`src/rtl/intersection_pkg.sv`:
```
// Shared encodings for the intersection scheduler: phase states, lamp codes
// (active-low {green,yellow,red}) and the last-served-phase marker.
package intersection_pkg;

   typedef enum logic [2:0] {
      ST_CLEAR,
      ST_MAIN_G,
      ST_MAIN_Y,
      ST_SIDE_G,
      ST_SIDE_Y,
      ST_PED
   } state_t;

   typedef enum logic [1:0] {
      PREV_MAIN,
      PREV_SIDE,
      PREV_PED
   } prev_t;

   localparam logic [2:0] LAMP_RED    = 3'b110;
   localparam logic [2:0] LAMP_YELLOW = 3'b101;
   localparam logic [2:0] LAMP_GREEN  = 3'b011;

   function automatic logic [2:0] main_lamp(input state_t s);
      case (s)
         ST_MAIN_G: return LAMP_GREEN;
         ST_MAIN_Y: return LAMP_YELLOW;
         default:   return LAMP_RED;
      endcase
   endfunction

   function automatic logic [2:0] side_lamp(input state_t s);
      case (s)
         ST_SIDE_G: return LAMP_GREEN;
         ST_SIDE_Y: return LAMP_YELLOW;
         default:   return LAMP_RED;
      endcase
   endfunction

   function automatic int max4(input int a, input int b, input int c, input int d);
      int m;
      m = a;
      if (b > m) m = b;
      if (c > m) m = c;
      if (d > m) m = d;
      return m;
   endfunction

endpackage

```
`src/rtl/intersection_scheduler_tick_prescaler.sv`:
```
// Seconds-scale tick divider: counts 0..DIV-1 and flags the last count.
// clr restarts the count so every phase begins on a fresh tick period.
module tick_prescaler #(
   parameter int DIV = 4
) (
   input  logic clk,
   input  logic rst_n,
   input  logic clr,
   output logic tick
);

   localparam int W = $clog2(DIV);

   logic [W-1:0] cnt;

   assign tick = (cnt == W'(DIV - 1));

   always_ff @(posedge clk or negedge rst_n) begin
      if (!rst_n) begin
         cnt <= '0;
      end else if (clr || tick) begin
         cnt <= '0;
      end else begin
         cnt <= cnt + W'(1);
      end
   end

endmodule

```
`src/rtl/intersection_scheduler.sv`:
```
// Two-approach intersection phase scheduler with registered lamp outputs.
// Define PED_PHASE_EN to build the pedestrian walk phase; otherwise ped_req is ignored.
//
// state     | meaning
// ----------+-------------------------------------------------------
// ST_CLEAR  | all-red clearance, then pick next phase from prev
// ST_MAIN_G | main green, rest phase
// ST_MAIN_Y | main yellow
// ST_SIDE_G | side green, extended by side_req up to MAX_GREEN
// ST_SIDE_Y | side yellow
// ST_PED    | pedestrian walk, all vehicle lamps red
module intersection_scheduler
   import intersection_pkg::*;
#(
   parameter int TICK_DIV  = 50_000_000,
   parameter int MIN_GREEN = 10,
   parameter int MAX_GREEN = 30,
   parameter int YELLOW    = 3,
   parameter int ALL_RED   = 2,
   parameter int PED_WALK  = 8
) (
   input  logic       clk,
   input  logic       rst_n,
   input  logic       main_req,
   input  logic       side_req,
   input  logic       ped_req,
   output logic [2:0] main_led,
   output logic [2:0] side_led,
   output logic       ped_walk,
   output logic       ped_ack
);

   localparam int TMAX = max4(MAX_GREEN, YELLOW, ALL_RED, PED_WALK);
   localparam int TW   = $clog2(TMAX + 1);

   state_t        state, state_nx;
   prev_t         prev, prev_nx;
   logic [TW-1:0] timer;
   logic [TW:0]   tcnt;
   logic          tick, phase_chg;
   logic          side_pend, side_pend_nx, ped_pend;
   logic          at_min, at_max, at_yel, at_clr, at_walk;

   tick_prescaler #(.DIV(TICK_DIV)) u_prescaler (
      .clk   (clk),
      .rst_n (rst_n),
      .clr   (phase_chg),
      .tick  (tick)
   );

   // tcnt is the tick count the phase will have completed once this tick lands
   assign tcnt    = {1'b0, timer} + (TW+1)'(1);
   assign at_min  = tick && (tcnt >= (TW+1)'(MIN_GREEN));
   assign at_max  = tick && (tcnt >= (TW+1)'(MAX_GREEN));
   assign at_yel  = tick && (tcnt >= (TW+1)'(YELLOW));
   assign at_clr  = tick && (tcnt >= (TW+1)'(ALL_RED));
   assign at_walk = tick && (tcnt >= (TW+1)'(PED_WALK));

   assign phase_chg = (state_nx != state);

   always_comb begin
      state_nx = state;
      case (state)
         ST_CLEAR: begin
            if (at_clr) begin
               if (prev == PREV_MAIN && side_pend)
                  state_nx = ST_SIDE_G;
               else if (prev != PREV_PED && ped_pend)
                  state_nx = ST_PED;
               else
                  state_nx = ST_MAIN_G;
            end
         end
         ST_MAIN_G: if (at_min && (side_pend || ped_pend) && (!main_req || at_max))
            state_nx = ST_MAIN_Y;
         ST_MAIN_Y: if (at_yel) state_nx = ST_CLEAR;
         ST_SIDE_G: if (at_min && (!side_req || at_max)) state_nx = ST_SIDE_Y;
         ST_SIDE_Y: if (at_yel) state_nx = ST_CLEAR;
         ST_PED:    if (at_walk) state_nx = ST_CLEAR;
         default:   state_nx = ST_CLEAR;
      endcase
   end

   // Entry to a served phase records it and absorbs its own pending request
   always_comb begin
      prev_nx      = prev;
      side_pend_nx = side_pend | (side_req && state != ST_SIDE_G);
      if (phase_chg) begin
         case (state_nx)
            ST_MAIN_G: prev_nx = PREV_MAIN;
            ST_SIDE_G: begin
               prev_nx      = PREV_SIDE;
               side_pend_nx = 1'b0;
            end
            ST_PED:    prev_nx = PREV_PED;
            default:   prev_nx = prev;
         endcase
      end
   end

   always_ff @(posedge clk or negedge rst_n) begin
      if (!rst_n) begin
         state     <= ST_CLEAR;
         prev      <= PREV_PED;
         timer     <= '0;
         side_pend <= 1'b0;
         main_led  <= LAMP_RED;
         side_led  <= LAMP_RED;
      end else begin
         state     <= state_nx;
         prev      <= prev_nx;
         side_pend <= side_pend_nx;
         if (phase_chg)
            timer <= '0;
         else if (tick && timer != TW'(TMAX))
            timer <= timer + TW'(1);
         main_led  <= main_lamp(state_nx);
         side_led  <= side_lamp(state_nx);
      end
   end

`ifdef PED_PHASE_EN
   logic ped_pend_d;

   always_ff @(posedge clk or negedge rst_n) begin
      if (!rst_n) begin
         ped_pend   <= 1'b0;
         ped_pend_d <= 1'b0;
         ped_ack    <= 1'b0;
         ped_walk   <= 1'b0;
      end else begin
         if (phase_chg && state_nx == ST_PED)
            ped_pend <= 1'b0;
         else if (ped_req)
            ped_pend <= 1'b1;
         ped_pend_d <= ped_pend;
         ped_ack    <= ped_pend & ~ped_pend_d;
         ped_walk   <= (state_nx == ST_PED);
      end
   end
`else
   logic unused_ped;
   assign unused_ped = ped_req;
   assign ped_pend   = 1'b0;
   assign ped_walk   = 1'b0;
   assign ped_ack    = 1'b0;
`endif

endmodule

```
`config.mk`:
```
export PLATFORM = ihp-sg13g2
export DESIGN_NAME = intersection_scheduler
export DESIGN_NICKNAME = d
export VERILOG_FILES = /design/src/rtl/intersection_pkg.sv /design/src/rtl/intersection_scheduler_tick_prescaler.sv /design/src/rtl/intersection_scheduler.sv
export SDC_FILE = /design/constraint.sdc
export NUM_CORES = 1
export LEC_CHECK = 0
export BUFFER_PORTS_ARGS = -buffer_cell sg13g2_buf_4
export CAP_MARGIN = 5
export CELL_PAD_IN_SITES_DETAIL_PLACEMENT = 1
export CELL_PAD_IN_SITES_GLOBAL_PLACEMENT = 1
export CORE_UTILIZATION = 30
export DETAILED_ROUTE_END_ITERATION = 7
export GPL_ROUTABILITY_DRIVEN = 0
export PLACE_DENSITY_LB_ADDON = 0.1
export SLEW_MARGIN = 20
export SYNTH_ARGS = -nofsm -noshare
export SYNTH_HDL_FRONTEND = slang
export SYNTH_HIERARCHICAL = 1
export SYNTH_SLANG_ARGS = --single-unit
```
`constraint.sdc`:
```
create_clock -name clk -period 3.7 [get_ports clk]
set_input_delay 0.555 -clock clk [delete_from_list [all_inputs] [get_ports clk]]
set_output_delay 0.555 -clock clk [all_outputs]
set_load 0.01 [all_outputs]
```
==> metrics.log, run 1 <==
[metrics] Final setup viols: 0
[metrics] PD cells: 182 nW/µm²
[metrics] cell type group with the largest total delay on the critical path: simple AND/OR/NAND/NOR gates
[metrics] total CTS buffers: 9
[metrics] number of routed nets with antenna violations: 0
[metrics] setup repair after global routing missed its margin: false
[metrics] routed via count divided by cell count: 6.67
[metrics] maximum VDD drop: 1.82 mV
[metrics] total via count after detailed routing: between 1500 and 2000
[metrics] placed inst area: 4440 µm²
[metrics] number of synthesized register bits: 43
[metrics] outcome: finished clean
[metrics] Final Hold Slack: 314 ps
[metrics] Filler cells: 1003
[metrics] Clock Skews: 6.60 ps
[metrics] post-CTS setup buffer count: 0
[metrics] Net count, final: 290
[metrics] Critical Path RT: 3800 ps
[metrics] destination of the critical timing path: u_prescaler/cnt[16]
[metrics] fraction of power consumed by sequential logic: 0.744
[metrics] Total Power Consumption: between 0.8 and 0.9 mW
[metrics] Final Instance Area: 4600 µm²
[metrics] number of levels in the clock H-tree: 3
[metrics] Top cell by count, worst path: sg13g2_nand4_1
[metrics] placed wire-length estimate: 5.88 mm
[metrics] area growth from synthesis to layout: 6.25%
[metrics] register clock-pin slew on the reported worst setup and hold paths: 50 ps
[metrics] cells after synthesis: 262
[metrics] Detail Route Metal4 WL: 11 µm
[metrics] cell breakdown of the critical path: nor4_1, nand3_1, nor4_1, o21ai_1, o21ai_1, nand4_1, nand4_1, nand4_1, buf_1, buf_1, nor3_1
[metrics] leakage component of the power: 581 nW
[metrics] ratio of cells with drive above 1 in the final layout: 0.0729
[metrics] share of the cycle needed by the critical path after routing: 0.732
[metrics] total of cells resized after clock tree synthesis: 0
[metrics] Gate power share: 0.012
[metrics] category of the worst setup path launch point: register
[metrics] pins over their fanout limit: 0
[metrics] worst path buffer plus inverter count: 2
[metrics] critical path fanouts, max: 8
[metrics] number of stages on the worst setup path: 11
[metrics] part of the power in the clock network: 0.244
[metrics] Post-Route Setup TNS: 0 ps
[metrics] Sw Share: 0.141
[metrics] antenna diode instance count: 0
[metrics] reg-to-reg critical path startpoint: u_prescaler/cnt[7]
[metrics] DRT Metal2 WL: 4.33 mm
[metrics] height of the chip: 155 µm
[metrics] r2r endpoint: u_prescaler/cnt[16]
[metrics] register-to-register setup slack: 990 ps
[metrics] Most used DFF post-synth: sg13g2_dfrbpq_1
[metrics] Critical-path top delay cell: sg13g2_nand4_1
[metrics] footprint of the flip-flops and latches: 2110 µm²
[metrics] per-instance average area after synthesis: 16.5 µm²
[metrics] sum of Metal3 wire segment lengths after detailed routing: 3.56 mm
[metrics] worst slew pin tran: 505 ps
[metrics] maxcap violations: 0
[metrics] wire length reported by the detailed router: 7.90 mm
[metrics] Synth top area share: 0.487
[metrics] Initial Util: 0.309
[metrics] router iterations before antenna repair: 4
[metrics] most numerous cell types in the synthesized netlist: sg13g2_dfrbpq_1, sg13g2_nand4_1, sg13g2_inv_1
[metrics] CP max stage delay: 440 ps
[metrics] width of the die: between 150 and 200 µm
[metrics] Total Die Area: between 20000 and 25000 µm²
[metrics] number of clock sinks seen by CTS: 43
[metrics] standard-cell rows: 31
[metrics] Setup CP Type: reg -> reg
[metrics] post-layout worst setup margin: 990 ps
[metrics] count leader, synth: sg13g2_dfrbpq_1
[metrics] internal power summed over all cells: 0.718 mW
[metrics] signal arrival time at the worst endpoint: 2810 ps
[metrics] first-pass GRT wire length: 13.2 mm
[metrics] tapcell count: 0
[metrics] time the final worst path needs with I/O delays and setup: 2710 ps
[metrics] Std-Cell Core Area: around 14000 µm²
[metrics] final hold vios: 0
[metrics] grt total ovfl: 0
[metrics] number of cells on the worst reg-to-reg path: 11
[metrics] total area of multi-input combinational cells: 1930 µm²
[metrics] sequential element share of the synthesized area: 0.487
[metrics] synthesis warning total: 4
[metrics] pin count of the biggest net entering global routing: 9
[metrics] CP startpoint: u_prescaler/cnt[7]
[metrics] most area-consuming cells after synthesis: sg13g2_dfrbpq_1, sg13g2_nand4_1, sg13g2_a221oi_1
[metrics] number of buffers added on ports: 9
[metrics] clock tree from TritonCTS: built
[metrics] via count of the first global-routing pass: 2161
[metrics] cell type with the largest total area after synthesis: sg13g2_dfrbpq_1
[metrics] gr usage total: 0.0484
[metrics] antenna violations before repair: 0
[metrics] peak clock frequency supported by timing: roughly 370 MHz
[metrics] average wire per standard cell: 27.4 µm
[metrics] Synth cell types: 31
[metrics] CTS Hold Bufs: 0
[metrics] number of ports placed on the die boundary: 13
[metrics] worst setup slack after placement: between 900 and 1000 ps
[metrics] number of slew-limit violations in the final report: 0
[metrics] Tightest Hold Check Type: reg -> reg
[metrics] CP endpoint kind: register
[metrics] clock latency of the later-clocked register in the worst-skew pair: 230 ps
[metrics] mapped cell area: 4330 µm²
[metrics] worst slew margin relative to its limit: 0.799
[metrics] root cell of the clock tree: sg13g2_buf_4
[metrics] Max Root-Sink Buffers: 2
[metrics] switching power: 0.118 mW
[metrics] DRC marker count from the first detailed-route iteration: 136
[metrics] post-route DRC violation count: 0
==> kinds of logic after synthesis <==
| logic type | Yosys count | synth area share |
|---|---|---|
| AO/OA/AOI/OAI | 39 | 0.101 |
| flip-flops | 43 | 0.487 |
| AND/OR/NAND/NOR | 123 | 0.287 |
| other | 1 | 0.00168 |
| XOR/XNOR | 17 | 0.0570 |
| buffers and inverters | 39 | 0.0662 |
==> cell usage in the layout (no fill, tap or decap) <==
cell type,instances
sg13g2_nand3_1,11
sg13g2_or4_1,1
sg13g2_inv_1,25
sg13g2_nor4_1,6
sg13g2_nand4_1,24
sg13g2_or3_1,5
sg13g2_and3_1,6
sg13g2_a21oi_2,1
sg13g2_nand2_1,13
sg13g2_and2_1,10
sg13g2_a21o_1,3
sg13g2_a221oi_1,12
sg13g2_nor2_1,12
sg13g2_a22oi_1,2
sg13g2_tielo,2
sg13g2_nand2b_1,3
sg13g2_buf_4,18
sg13g2_xor2_1,10
sg13g2_o21ai_1,18
sg13g2_buf_1,21
sg13g2_dfrbpq_1,43
sg13g2_and4_2,1
sg13g2_nor3_1,12
sg13g2_nor4_2,1
sg13g2_or2_1,3
sg13g2_nor2b_1,5
sg13g2_nand3b_1,2
sg13g2_xnor2_1,7
sg13g2_a21oi_1,3
sg13g2_and4_1,8
==> how the worst min path moves through the flow <==
stage                     startpoint       to  slack [ps]  cells after the start
after floorplan              prev[1]  prev[1]         280                      1
after global placement       prev[1]  prev[1]         300                      1
after detailed placement     prev[1]  prev[1]         300                      1
after CTS                    prev[1]  prev[1]         320                      1
after global routing         prev[1]  prev[1]         340                      1
final                        prev[1]  prev[1]         310                      1
==> layout make-up <==
type	count	area share
Clock inverter	5	0.00592
Clock buffer	9	0.0284
Inverter	20	0.0237
Timing Repair Buffer	30	0.0616
Sequential cell	43	0.458
Multi-Input combinational cell	179	0.419
Tie cell	2	0.00316
==> power groups by stage <==
stage / clock network [mW] / registers, mW / logic (mW)
global route: 0.236 / 0.620 / 0.0113
finish: 0.204 / 0.621 / 0.0100
floorplan: 0 / 0.630 / 0.00118
detailed placement: 0 / 0.630 / 0.0104
global placement: 0 / 0.630 / 0.0103
CTS: 0.216 / 0.621 / 0.0104
==> routing by layer <==
layer	GRT usage	up-vias	part of all wire
Metal3	0.0786	6	0.45
Metal5	0	-	0
Metal1	-	1028	-
Metal2	0.120	888	0.55
Metal4	0	0	0.0014
==> state kept, by name, indices dropped and copies added (netlist names) <==
register and cells:
main_led 3, prev 2, side_led 3, side_pend 1
state 3, timer 5, u_prescaler/cnt 26
==> per-stage QoR <==
stage | instances | utilization
finish | 288 | 0.328
global placement | 274 | 0.317
floorplan | 263 | -
global route | 288 | 0.328
CTS | 288 | 0.328
detailed placement | 274 | 0.317
No activity file was read; power rests on OpenSTA's default activity.
==> inputs of run 2 (changes only) <==
==> constraint.sdc (replaced) <==
create_clock -name clk -period 2.6 [get_ports clk]
set_input_delay 0.39 -clock clk [delete_from_list [all_inputs] [get_ports clk]]
set_output_delay 0.39 -clock clk [all_outputs]
set_load 0.01 [all_outputs]
==> run 2 against run 1 <==
Effect of this change:
- fmax is 21% higher
- critical path type unchanged
- largest cell class unchanged
- wire length rose by 0.85%
- flip-flop and latch count unchanged
- via count increased by 1.5%
- cell area grew 0.36%
- clock skew decreased by 2.6 ps
- non-clock buffer count up 2
- cell count is 0.69% higher
==> metrics.log, run 2 (synthesized netlist as in run 1, its figures left out) <==
[metrics] worst slew margin relative to its limit: 0.854 (+0.0552)
[metrics] switching power: 0.174 mW (+48%)
[metrics] average wire per standard cell: 27.5 µm (+0.15%)
[metrics] clock latency of the later-clocked register in the worst-skew pair: 240 ps (about the same)
[metrics] number of clock sinks seen by CTS: 43 (unchanged)
[metrics] total area of multi-input combinational cells: 1930 µm² (unchanged)
[metrics] width of the die: 155 µm (unchanged)
[metrics] Clock Skews: 4.02 ps (-2.58 ps)
[metrics] category of the worst setup path launch point: register
[metrics] antenna diode instance count: 0 (unchanged)
[metrics] footprint of the flip-flops and latches: 2110 µm² (unchanged)
[metrics] Tightest Hold Check Type: reg -> reg
[metrics] total of cells resized after clock tree synthesis: 0 (unchanged)
[metrics] cell breakdown of the critical path: nor4_1, nand3_1, nor4_1, buf_1, o21ai_1, o21ai_1, nand4_1, nand4_1, nand4_1, buf_2, buf_1, nor3_1
[metrics] Total Die Area: 24100 µm² (unchanged)
[metrics] number of ports placed on the die boundary: 13 (unchanged)
[metrics] leakage component of the power: 580 nW (-0.29%)
[metrics] number of buffers added on ports: 9 (unchanged)
[metrics] Std-Cell Core Area: 14000 µm² (unchanged)
[metrics] wire length reported by the detailed router: 7.96 mm (+0.85%)
[metrics] worst slew pin tran: 367 ps (-138 ps)
[metrics] PD cells: 259 nW/µm² (+42%)
[metrics] post-layout worst setup margin: 366 ps (-624 ps)
[metrics] final cell count without fillers: 290 (+0.69%)
[metrics] signal arrival time at the worst endpoint: 2330 ps (-480 ps)
[metrics] root cell of the clock tree: sg13g2_buf_4
[metrics] maxcap violations: 0 (unchanged)
[metrics] final hold vios: 0 (unchanged)
[metrics] DRC marker count from the first detailed-route iteration: 72 (-47%)
[metrics] maximum VDD drop: 2.53 mV (+39%)
[metrics] biggest regs: u_prescaler/cnt: 26 flops, timer: 5 flops
[metrics] critical path fanouts, max: 8 (unchanged)
[metrics] CP endpoint kind: register
[metrics] pin count of the biggest net entering global routing: 9 (unchanged)
[metrics] tapcell count: 0 (unchanged)
[metrics] router iterations before antenna repair: 4 (unchanged)
[metrics] number of slew-limit violations in the final report: 0 (unchanged)
[metrics] routed via count divided by cell count: 6.73 (+0.81%)
[metrics] internal power summed over all cells: 1.02 mW (+42%)
[metrics] fraction of power consumed by sequential logic: 0.740 (-0.004)
[metrics] ratio of cells with drive above 1 in the final layout: 0.0759 (+0.00295)
[metrics] setup repair after global routing missed its margin: false
[metrics] Filler cells: 996 (-0.70%)
[metrics] Critical-path top delay cell: sg13g2_dfrbpq_1
[metrics] number of routed nets with antenna violations: 0 (unchanged)
[metrics] CP max stage delay: 220 ps (-220 ps)
[metrics] grt total ovfl: 0 (unchanged)
[metrics] total via count after detailed routing: 1951 (+1.5%)
[metrics] Initial Util: 0.309 (unchanged)
[metrics] Placed Cells incl. Taps: 276 (+0.73%)
[metrics] peak clock frequency supported by timing: 448 MHz (+21%)
[metrics] pins over their fanout limit: 0 (unchanged)
[metrics] Setup CP Type: reg -> reg
[metrics] flip-flop count of the largest register after layout: 26 (unchanged)
[metrics] CTS Hold Bufs: 0 (unchanged)
[metrics] time the final worst path needs with I/O delays and setup: 2230 ps (-476 ps)
[metrics] part of the power in the clock network: 0.248 (+0.004)
[metrics] Net count, final: 292 (+0.69%)
[metrics] outcome: finished clean
[metrics] post-CTS setup buffer count: 0 (unchanged)
[metrics] Sw Share: 0.145 (+0.00446)
[metrics] utilization of the core after routing: 0.329 (+0.00117)
[metrics] Max Root-Sink Buffers: 2 (unchanged)
[metrics] Final setup viols: 0 (unchanged)
[metrics] clock tree from TritonCTS: built
[metrics] register with the most flip-flops: u_prescaler/cnt
[metrics] total CTS buffers: 9 (unchanged)
[metrics] placed wire-length estimate: 5.90 mm (+0.36%)
[metrics] Top cell by count, worst path: sg13g2_nand4_1
[metrics] area growth from synthesis to layout: 6.62%
[metrics] Critical Path RT: 2690 ps (-1110 ps)
[metrics] most frequent cells in the layout: sg13g2_dfrbpq_1, sg13g2_inv_1, sg13g2_nand4_1
[metrics] first-pass GRT wire length: 13.2 mm (about the same)
[metrics] share of the cycle needed by the critical path after routing: 0.859 (+0.127)
[metrics] Total Power Consumption: 1.20 mW (+43%)
[metrics] post-route DRC violation count: 0 (unchanged)
[metrics] worst setup slack after placement: 339 ps (-606 ps)
[metrics] Post-Route Setup TNS: 0 ps (unchanged)
[metrics] via count of the first global-routing pass: 2097 (-3.0%)
[metrics] gr usage total: 0.0485 (about the same)
[metrics] height of the chip: 155 µm (unchanged)
[metrics] number of levels in the clock H-tree: 3 (unchanged)
[metrics] standard-cell rows: 31 (unchanged)
[metrics] Gate power share: 0.012 (about the same)
[metrics] leading cell type in the layout, fill and taps excluded: sg13g2_dfrbpq_1
[metrics] register clock-pin slew on the reported worst setup and hold paths: 50 ps (about the same)
[metrics] antenna violations before repair: 0 (unchanged)
[metrics] register-to-register setup slack: 370 ps (-620 ps)
## run 2: through the flow
stage | hold WS, ps | instance area, µm²
CTS | 316 | 4610
finish | 311 | 4610
floorplan | 282 | 4330
detailed placement | 299 | 4460
global route | 317 | 4610
global placement | 301 | 4460
## run 2: cell type report
type / instances / area share
Inverter: 20 / 0.0236
Tie cell: 2 / 0.00315
Clock inverter: 5 / 0.00590
Clock buffer: 9 / 0.0283
Multi-Input combinational cell: 179 / 0.418
Timing Repair Buffer: 32 / 0.0649
Sequential cell: 43 / 0.457
## run 2: final timing paths
| kind | start | to | cells past startpoint |
|---|---|---|---|
| max | u_prescaler/cnt[7] | u_prescaler/cnt[2] | 12 |
| min | prev[1] | prev[1] | 1 |
| max reg2reg | u_prescaler/cnt[7] | u_prescaler/cnt[2] | 12 |
| min reg2reg | prev[1] | prev[1] | 1 |
| max in group asynchronous | rst_n | u_prescaler/cnt[8] | 3 |
| min in group asynchronous | rst_n | side_led[1] | 1 |
## run 2: per-layer routing
metal | GRT usage | vias up | wire [µm]
Metal1 | - | 1030 | -
Metal2 | 0.123 | 910 | 4340
Metal3 | 0.0758 | 11 | 3540
Metal4 | 0 | 0 | 83
Metal5 | 0 | - | 0
## run 2: power by group through the flow
stage               combinational [mW]  clock [mW]  sequential (mW)
finish                          0.0146       0.296            0.884
detailed placement              0.0150           0            0.896
floorplan                      0.00167           0            0.897
global route                    0.0166       0.337            0.882
global placement                0.0148           0            0.896
CTS                             0.0152       0.313            0.883
## run 2: critical path: cells and delay by family (launching register included)
kind                   cells  cell delay, ps
DFF                        1             220
AOI/OAI and AO/OA          2             210
buffers and inverters      3             480
and+or+nand+nor            7            1170
==> inputs of run 3 (changes only) <==
--- a/config.mk
+++ b/config.mk
@@ -12,7 +12,7 @@
 export CORE_UTILIZATION = 30
 export DETAILED_ROUTE_END_ITERATION = 7
 export GPL_ROUTABILITY_DRIVEN = 0
-export PLACE_DENSITY_LB_ADDON = 0.1
+export PLACE_DENSITY_LB_ADDON = 0.15
 export SLEW_MARGIN = 20
 export SYNTH_ARGS = -nofsm -noshare
 export SYNTH_HDL_FRONTEND = slang
==> run 3 against run 2 <==
Effect of this change:
- sequential share of layout area fell by 0.27 points
- via count rose by 1.8%
- largest cell class unchanged
- cell area rose by 0.59%
- global-route usage barely moved
- wire length rose by 0.11%
- clock skew rose by 3.0 ps
- setup slack improved by 98 ps
- clock power rose by 3%
==> metrics.log, run 3 (synthesized netlist as in run 1, its figures left out) <==
[metrics] antenna violations before repair: 0 (unchanged)
[metrics] area growth from synthesis to layout: 7.25%
[metrics] outcome: finished clean
[metrics] peak clock frequency supported by timing: 468 MHz (+4.6%)
[metrics] Final Hold Slack: 315 ps (+3.04 ps)
[metrics] biggest regs: u_prescaler/cnt: 26 flops, timer: 5 flops
[metrics] Tightest Hold Check Type: reg -> reg
[metrics] switching power: 0.180 mW (+3.9%)
[metrics] Top cell by count, worst path: sg13g2_nand4_1
[metrics] ratio of cells with drive above 1 in the final layout: 0.0862 (+0.0103)
[metrics] Std-Cell Core Area: 14000 µm² (unchanged)
[metrics] register clock-pin slew on the reported worst setup and hold paths: 50 ps (about the same)
[metrics] maxcap violations: 0 (unchanged)
[metrics] Initial Util: 0.309 (unchanged)
[metrics] CP endpoint kind: register
[metrics] standard-cell rows: 31 (unchanged)
[metrics] DRC marker count from the first detailed-route iteration: 123 (+71%)
[metrics] leading cell type in the layout, fill and taps excluded: sg13g2_dfrbpq_1
[metrics] Clock Skews: 7.02 ps (+3.00 ps)
[metrics] internal power summed over all cells: 1.02 mW (about the same)
[metrics] Max Root-Sink Buffers: 2 (unchanged)
[metrics] critical path fanouts, max: 8 (unchanged)
[metrics] signal arrival time at the worst endpoint: 2220 ps (-110 ps)
[metrics] via count of the first global-routing pass: 2146 (+2.3%)
[metrics] cell breakdown of the critical path: nor4_1, nand3_1, nor4_1, buf_1, o21ai_1, o21ai_1, nand4_1, nand4_1, nand4_1, buf_4, buf_4, a221oi_1
[metrics] reg-to-reg critical path startpoint: u_prescaler/cnt[7]
[metrics] Sw Share: 0.150 (+0.00482)
[metrics] CTS Hold Bufs: 0 (unchanged)
[metrics] routed via count divided by cell count: 6.85 (+1.8%)
[metrics] Net count, final: 292 (unchanged)
[metrics] worst slew pin tran: 370 ps (+3.28 ps)
[metrics] fraction of power consumed by sequential logic: 0.735 (-0.005)
[metrics] category of the worst setup path launch point: register
[metrics] Critical Path RT: 2690 ps (about the same)
[metrics] post-layout worst setup margin: 465 ps (+98.5 ps)
[metrics] first-pass GRT wire length: 13.4 mm (+1.4%)
[metrics] placed wire-length estimate: 5.85 mm (-0.93%)
[metrics] worst setup slack after placement: 170 ps (-168 ps)
[metrics] register with the most flip-flops: u_prescaler/cnt
[metrics] leakage component of the power: 575 nW (-0.78%)
[metrics] CP max stage delay: 230 ps (about the same)
[metrics] height of the chip: 155 µm (unchanged)
[metrics] Critical-path top delay cell: sg13g2_dfrbpq_1
[metrics] tapcell count: 0 (unchanged)
[metrics] post-route DRC violation count: 0 (unchanged)
[metrics] part of the power in the clock network: 0.253 (+0.005)
[metrics] number of clock sinks seen by CTS: 43 (unchanged)
[metrics] width of the die: 155 µm (unchanged)
[metrics] final hold vios: 0 (unchanged)
[metrics] setup repair after global routing missed its margin: false
[metrics] most frequent cells in the layout: sg13g2_dfrbpq_1, sg13g2_inv_1, sg13g2_nand4_1
[metrics] wire length reported by the detailed router: 7.97 mm (+0.11%)
[metrics] number of ports placed on the die boundary: 13 (unchanged)
[metrics] number of levels in the clock H-tree: 3 (unchanged)
[metrics] flip-flop count of the largest register after layout: 26 (unchanged)
[metrics] Final setup viols: 0 (unchanged)
[metrics] antenna diode instance count: 0 (unchanged)
[metrics] pin count of the biggest net entering global routing: 9 (unchanged)
[metrics] router iterations before antenna repair: 6 (+2)
[metrics] Setup CP Type: reg -> reg
[metrics] number of slew-limit violations in the final report: 0 (unchanged)
[metrics] Total Die Area: 24100 µm² (unchanged)
[metrics] Filler cells: 1011 (+1.5%)
[metrics] root cell of the clock tree: sg13g2_buf_4
[metrics] worst path buffer plus inverter count: 3 (unchanged)
[metrics] share of the cycle needed by the critical path after routing: 0.821 (-0.0379)
[metrics] number of buffers added on ports: 9 (unchanged)
[metrics] Post-Route Setup TNS: 0 ps (unchanged)
[metrics] PD cells: 259 nW/µm² (about the same)
[metrics] grt total ovfl: 0 (unchanged)
[metrics] total CTS buffers: 9 (unchanged)
[metrics] clock latency of the later-clocked register in the worst-skew pair: 230 ps (about the same)
[metrics] average wire per standard cell: 27.5 µm (+0.11%)
[metrics] CP startpoint: u_prescaler/cnt[7]
[metrics] pins over their fanout limit: 0 (unchanged)
[metrics] clock tree from TritonCTS: built
[metrics] total via count after detailed routing: 1986 (+1.8%)
[metrics] maximum VDD drop: 1.99 mV (-21%)
[metrics] Gate power share: 0.012 (about the same)
[metrics] hold path start: prev[1]
[metrics] cell type group with the largest total delay on the critical path: simple AND/OR/NAND/NOR gates
[metrics] worst slew margin relative to its limit: 0.852 (-0.00131)
[metrics] gr usage total: 0.0482 (-0.000291)
[metrics] time the final worst path needs with I/O delays and setup: 2140 ps (-98.5 ps)
[metrics] number of routed nets with antenna violations: 0 (unchanged)
==> run 3: changes by cell type in the layout (fill, tap and decap cells not counted) <==
| cell | previous run | this run |
|---|---|---|
| sg13g2_buf_4 | 18 | 22 |
| sg13g2_buf_1 | 22 | 19 |
| sg13g2_buf_2 | 1 | 0 |
==> run 3: path summary, 6_finish.rpt <==
check	endpoint	slack, ps	cells past startpoint
setup / recovery	u_prescaler/cnt[13]	460	12
hold / removal	prev[1]	310	1
setup reg to reg	u_prescaler/cnt[13]	460	12
hold reg to reg	prev[1]	310	1
max in group asynchronous	u_prescaler/cnt[25]	1710	3
min in group asynchronous	state[1]	340	1
==> run 3: routing by layer <==
| layer | GRT usage | share of wire | routed length (µm) |
|---|---|---|---|
| Metal5 | 0 | 0 | 0 |
| Metal4 | 0 | 0.0043 | 34 |
| Metal3 | 0.0776 | 0.45 | 3620 |
| Metal2 | 0.120 | 0.54 | 4310 |
==> run 3: timing repair <==
item,in CTS,in global routing
resized for setup,0,0
setup endpoints to repair,0,29
setup buffers,0,2
==> run 3: worst reg2reg max path, stage delays in order, from the launching register on <==
cell	delay [ps]
sg13g2_dfrbpq_1	230
sg13g2_nor4_1	200
sg13g2_nand3_1	170
sg13g2_nor4_1	220
sg13g2_buf_1	190
sg13g2_o21ai_1	100
sg13g2_o21ai_1	130
sg13g2_nand4_1	210
sg13g2_nand4_1	100
sg13g2_nand4_1	100
sg13g2_buf_4	120
sg13g2_buf_4	100
sg13g2_a221oi_1	110
==> run 3: final cells by class <==
type                    count  area (µm²)  share of cell area
repair buffers             32         327              0.0704
clock inverters             5        27.2             0.00586
clock buffers               9         131              0.0281
tie cells                   2        14.5             0.00313
multi-input cells         179        1930               0.415
flip-flops and latches     43        2110               0.454
inverters                  20         109              0.0235
==> run 3: stage by stage <==
step	power [mW]	instance area, µm²	instances	util
after floorplan	0.899	4330	263	-
after global placement	0.911	4460	274	0.319
after detailed placement	0.911	4460	274	0.319
after CTS	1.21	4620	288	0.330
after global routing	1.24	4640	290	0.331
final	1.20	4640	290	0.331
==> run 3: power by group through the flow <==
stage                     Combinational (mW)  Sequential [mW]  Clock (mW)
after global routing                  0.0161            0.882       0.341
after CTS                             0.0147            0.883       0.313
after detailed placement              0.0146            0.896           0
after floorplan                      0.00167            0.897           0
final                                 0.0142            0.884       0.304
after global placement                0.0145            0.896           0
